==> config.mk <==
export PLATFORM = asap7
export DESIGN_NAME = flit_receiver
export DESIGN_NICKNAME = d
export VERILOG_FILES = /design/src/rtl/noc_pkg.sv /design/src/rtl/flit_fifo.sv /design/src/rtl/flit_receiver.sv
export SDC_FILE = /design/constraint.sdc
export NUM_CORES = 1
export LEC_CHECK = 0
export ABC_AREA = 0
export BUFFER_PORTS_ARGS = -buffer_cell BUFx3_ASAP7_75t_R
export CORE_MARGIN = 1.5
export CORE_UTILIZATION = 35
export CORNER = TC
export CTS_BUF_LIST = BUFx2_ASAP7_75t_R
export CTS_CLUSTER_SIZE = 28
export DETAILED_ROUTE_END_ITERATION = 10
export HOLD_SLACK_MARGIN = 3.0
export SLEW_MARGIN = 20
export SYNTH_ARGS = -nofsm -noshare
export SYNTH_HDL_FRONTEND = slang
export SYNTH_SLANG_ARGS = --single-unit
==> constraint.sdc <==
# times in ps, capacitances in fF
create_clock -name clk -period 285 [get_ports clk]
set_input_delay 28.5 -clock clk [delete_from_list [all_inputs] [get_ports clk]]
set_output_delay 28.5 -clock clk [all_outputs]
set_load 5 [all_outputs]
==> src/rtl/noc_pkg.sv <==
// Shared flit layout and framer state encoding for the NoC input receiver.
package noc_pkg;

  localparam int FLIT_DATA_W   = 32;
  // Control bits sit above the payload: {tail, head, data}.
  localparam int FLIT_CTRL_W   = 2;
  localparam int FLIT_HEAD_OFS = 0;
  localparam int FLIT_TAIL_OFS = 1;

  typedef enum logic {
    ST_IDLE = 1'b0,
    ST_BODY = 1'b1
  } framer_state_t;

endpackage

==> src/rtl/flit_fifo.sv <==
// Circular flit buffer with a show-ahead head entry; empty reads return zero.
module flit_fifo #(
  parameter int WIDTH = noc_pkg::FLIT_DATA_W + noc_pkg::FLIT_CTRL_W,
  parameter int DEPTH = 4
) (
  input  logic                   clk,
  input  logic                   reset,
  input  logic                   push,
  input  logic [WIDTH-1:0]       wdata,
  input  logic                   pop,
  output logic [WIDTH-1:0]       rdata,
  output logic                   full,
  output logic                   empty,
  output logic [$clog2(DEPTH):0] count
);

  localparam int PTR_W = $clog2(DEPTH);

  logic [PTR_W-1:0] wr_ptr_reg;
  logic [PTR_W-1:0] rd_ptr_reg;
  logic [PTR_W:0]   count_reg;
  logic [WIDTH-1:0] mem [DEPTH];
  logic             do_push;
  logic             do_pop;

  assign full    = (count_reg == (PTR_W+1)'(DEPTH));
  assign empty   = (count_reg == '0);
  assign count   = count_reg;
  assign do_push = push && !full;
  assign do_pop  = pop && !empty;

  // Masking keeps the data outputs at zero whenever nothing is stored.
  assign rdata = empty ? '0 : mem[rd_ptr_reg];

  always_ff @(posedge clk) begin
    if (do_push) begin
      mem[wr_ptr_reg] <= wdata;
    end
  end

  always_ff @(posedge clk or negedge reset) begin
    if (!reset) begin
      wr_ptr_reg <= '0;
      rd_ptr_reg <= '0;
      count_reg  <= '0;
    end else begin
      if (do_push) begin
        wr_ptr_reg <= wr_ptr_reg + 1'b1;
      end
      if (do_pop) begin
        rd_ptr_reg <= rd_ptr_reg + 1'b1;
      end
      if (do_push && !do_pop) begin
        count_reg <= count_reg + 1'b1;
      end else if (do_pop && !do_push) begin
        count_reg <= count_reg - 1'b1;
      end
    end
  end

endmodule

==> src/rtl/flit_receiver.sv <==
// NoC input port: packet framer that drops orphan flits, feeding a flit FIFO,
// with packet and framing-error counters.
module flit_receiver
  import noc_pkg::*;
#(
  parameter int DATA_W = FLIT_DATA_W,
  parameter int DEPTH  = 4
) (
  input  logic                   clk,
  input  logic                   reset,
  input  logic [DATA_W-1:0]      in_data,
  input  logic                   in_valid,
  output logic                   in_ready,
  input  logic                   in_head,
  input  logic                   in_tail,
  output logic [DATA_W-1:0]      out_data,
  output logic                   out_valid,
  input  logic                   out_ready,
  output logic                   out_head,
  output logic                   out_tail,
  output logic [$clog2(DEPTH):0] occupancy,
  output logic                   in_packet,
  output logic                   frame_err,
  output logic [15:0]            pkt_count,
  output logic [7:0]             err_count
);

  localparam int FW = DATA_W + FLIT_CTRL_W;

  framer_state_t state_reg;
  framer_state_t state_next;
  logic          ready_en_reg;
  logic          frame_err_reg;
  logic [15:0]   pkt_count_reg;
  logic [7:0]    err_count_reg;
  logic          accept;
  logic          pop;
  logic          write_en;
  logic          err_event;
  logic          fifo_full;
  logic          fifo_empty;
  logic [FW-1:0] wdata;
  logic [FW-1:0] rdata;

  // ready_en holds in_ready low until the first edge after reset release.
  assign in_ready  = ready_en_reg && !fifo_full;
  assign out_valid = !fifo_empty;
  assign accept    = in_valid && in_ready;
  assign pop       = out_valid && out_ready;
  assign in_packet = (state_reg == ST_BODY);
  assign frame_err = frame_err_reg;
  assign pkt_count = pkt_count_reg;
  assign err_count = err_count_reg;

  always_comb begin
    wdata                          = '0;
    wdata[DATA_W-1:0]              = in_data;
    wdata[DATA_W + FLIT_HEAD_OFS]  = in_head;
    wdata[DATA_W + FLIT_TAIL_OFS]  = in_tail;
  end

  assign out_data = rdata[DATA_W-1:0];
  assign out_head = rdata[DATA_W + FLIT_HEAD_OFS];
  assign out_tail = rdata[DATA_W + FLIT_TAIL_OFS];

  always_comb begin
    state_next = state_reg;
    write_en   = 1'b0;
    err_event  = 1'b0;
    case (state_reg)
      ST_IDLE: begin
        if (accept) begin
          if (in_head) begin
            write_en = 1'b1;
            if (!in_tail) begin
              state_next = ST_BODY;
            end
          end else begin
            err_event = 1'b1;
          end
        end
      end
      ST_BODY: begin
        if (accept) begin
          // A head here restarts the packet; the unterminated one is flagged.
          write_en  = 1'b1;
          err_event = in_head;
          if (in_tail) begin
            state_next = ST_IDLE;
          end
        end
      end
      default: state_next = ST_IDLE;
    endcase
  end

  always_ff @(posedge clk or negedge reset) begin
    if (!reset) begin
      state_reg     <= ST_IDLE;
      ready_en_reg  <= 1'b0;
      frame_err_reg <= 1'b0;
      pkt_count_reg <= '0;
      err_count_reg <= '0;
    end else begin
      state_reg     <= state_next;
      ready_en_reg  <= 1'b1;
      frame_err_reg <= err_event;
      if (write_en && in_tail) begin
        pkt_count_reg <= pkt_count_reg + 16'd1;
      end
      if (err_event && (err_count_reg != 8'hFF)) begin
        err_count_reg <= err_count_reg + 8'd1;
      end
    end
  end

  flit_fifo #(
    .WIDTH (FW),
    .DEPTH (DEPTH)
  ) u_fifo (
    .clk   (clk),
    .reset (reset),
    .push  (write_en),
    .wdata (wdata),
    .pop   (pop),
    .rdata (rdata),
    .full  (fifo_full),
    .empty (fifo_empty),
    .count (occupancy)
  );

endmodule

==> flow_summary.toml <==
[timing]
fin_worst_skew_ps = 9.25
holdWs_ps = 15.5
finalHoldViolCount = 0
finalSetupTns_ps = -2402
relSlewSlack = 0.526
setup_violations = 99
rsz0062_at_grt = "yes"
slew_viol_final = 0
worst_pin_slew_ps = 152
finalWorstSetupSlack_ps = -66.7
min_period_over_period = 1.23
max_freq_ghz = 2.84
period_needed_ps = 352

[synthesis]
yosysTopAreaCell = "DFFHQNx1"
synth_area_leaders = "DFFHQNx1, DFFASRHQNx1, NOR2x1, AO21x1, OA211x2"
syn-instance-count = 871
synth_async_sr_flop_share = 0.200
synth_warnings = 1
yosysMostFrequentCell = "NOR2x1"
synth.distinct_cells = 27
synth_area_um2 = 114
synth_ff_type = "DFFHQNx1"
synth.avg_cell_area_um2 = 0.130
ys_seq_area_frac = 0.463
ys_ff_latch = 170
yosys-top-cells-count = "NOR2x1, AO21x1, DFFHQNx1"
yosysTopAreaCellShare = 0.349

[pwr]
power_density_nw_per_um2 = 29200
peakVddDrop_uv = 6480
power_uw = 4590
leakage_uw = 0.144

[global_route]
grt_pass1_vias = 7551
grt_overflow = 0
grt_start_max_net_pins = 39
track_usage = 0.0656
grt_pass1_wl_um = 3700

[routing]
firstDrtPassIters = 4
viasPerCell = 6.16
wl_m2_um = 1100
routed_wl_um = 2590
drc_errors = 0
drtIter0Drc = 127
routedWlPerCell_um = 1.90
dr_wl_m3_um = 1270
wl_m4_um = 177
dr_total_vias = 8390
antenna_left = 0

[layout]
nNetsFinal = 1256
antenna_cells = 0
area_growth_pct = 38.5
fill_cells = 1638
drive_gt1_frac = 0.461
stdcell_area_um2 = 157
largest_reg_flops = 136

[die]
die_h_um = 21.0
num_rows = 66
die_width_um = 21.0
start_util = 0.354
die_area_um2 = 442
num_io_pins = 103
core_area_um2 = 320

[setup_path]
crit_buf_inv = 3
path_delay_family = "buffers and inverters"
end_kind = "primary output"
critPathMaxFanout = 20
cp.arrival_ps = 323
crit_path_start_kind = "flip-flop"
crit_required_ps = 257
max_stage_delay_ps = 67
timing.critical_path.slowest_stage_cell = "DFFASRHQNx1"
path_class = "reg -> out"
crit_chain = "BUFx10 -> BUFx6f -> NAND2x1 -> OA211x2 -> OA21x2 -> BUFx3"

[cts]
clk_pin_slew_ps = 46
cts_tree = "built"
htreeDepth = 4
cts_sinks = 170
clock_latency_ps = 90
clock_path_buffers = 2
cts-root-buf = "BUFx2"
cts-buffers-inserted = 17

[placed_design]
numPortBuffers = 102
post-dp-hpwl_um = 1530
place.gp.congestion = 0.529
placed_area_um2 = 130
preCtsSetupSlack_ps = -15.7

[outcome]
violations = "setup timing"
status = "complete, but fails checks"

[min_path]
hold_path_class = "in -> reg"

[flow_run]
max_cap_violations = 0
## logic make-up after synthesis
logic type | count (synthesis) | synth area share
and+or+nand+nor | 254 | 0.199
DFF | 170 | 0.463
other | 1 | 0.000385
xor gates and xnor gates | 25 | 0.0356
AOI/OAI and AO/OA | 256 | 0.223
buffers and inverters | 165 | 0.0793
## cell usage in the layout, fill, tap and decap left out, types with 24 or more instances in the layout
cell type and instances:
BUFx12f 25, INVx1 104, NAND2x1 69, AO21x1 139
TIEHIx1 35, OA211x2 69, BUFx6f 50, DFFASRHQNx1 34
NOR2x1 116, NOR2x2 24, BUFx2 163, OA21x2 42
BUFx3 119, DFFHQNx1 136
## worst reg2reg max path, delay by kind of cell (launching register included)
kind | cells | stage delay (ps)
XOR/XNOR | 1 | 14
flip-flops | 1 | 69
AND/OR/NAND/NOR | 4 | 200
## per-layer routing
layer | track usage | share of wire | vias to the layer above
M1 | - | - | 3495
M2 | 0.150 | 0.42 | 4501
M3 | 0.130 | 0.49 | 326
M4 | 0.0250 | 0.068 | 68
M5 | 0.0156 | 0.020 | 0
M6 | 0 | 0 | 0
M7 | 0 | 0 | -
## cell type report
cell class / instances / area (µm²) / area share
clock inverters: 13 / 1.20 / 0.00760
well taps: 132 / 3.85 / 0.0245
repair buffers: 351 / 37.9 / 0.241
tie cells: 35 / 1.53 / 0.00973
inverters: 108 / 4.84 / 0.0308
flip-flops and latches: 170 / 52.5 / 0.334
multi-input cells: 535 / 54.1 / 0.344
clock buffers: 19 / 1.39 / 0.00880
## stage by stage
step                       util  std cells
after detailed placement  0.405       1133
final                     0.491       1363
after global routing      0.491       1363
after floorplan               -        905
after global placement    0.405       1133
after CTS                 0.457       1321
## report_power, final
| group | total, µW | switching [µW] | internal [µW] |
|---|---|---|---|
| clock network | 343 | 257 | 86.0 |
| logic | 2670 | 1180 | 1490 |
| registers | 1580 | 279 | 1300 |
## worst paths after layout
path	from	slack (ps)	end	depth (start not counted)
worst min register to register	err_count[7]$_DFFE_PN0P_	56	err_count[7]$_DFFE_PN0P_	1
worst max-delay path	u_fifo.rd_ptr_reg[1]$_DFFE_PN0P_	-67	out_data[9]	6
worst max register to register	pkt_count[0]$_DFFE_PN0P_	-17	pkt_count[15]$_DFFE_PN0P_	5
worst min-delay path	in_head	16	u_fifo.mem[2][32]$_DFFE_PP_	5
min in group asynchronous	reset	16	pkt_count[9]$_DFFE_PN0P_	5
max in group asynchronous	reset	223	ready_en_reg$_DFF_PN0_	5
## repair_timing
action | CTS | global route
cloned | 2 | 22
pin swaps | 7 | 54
hold buffers | 143 | 2
setup endpoints to repair | 43 | 132
hold endpoints to repair | 181 | 3
gates resized for setup | 71 | 118
setup buffers | 11 | 19
Power figures use the tool's default switching activity.
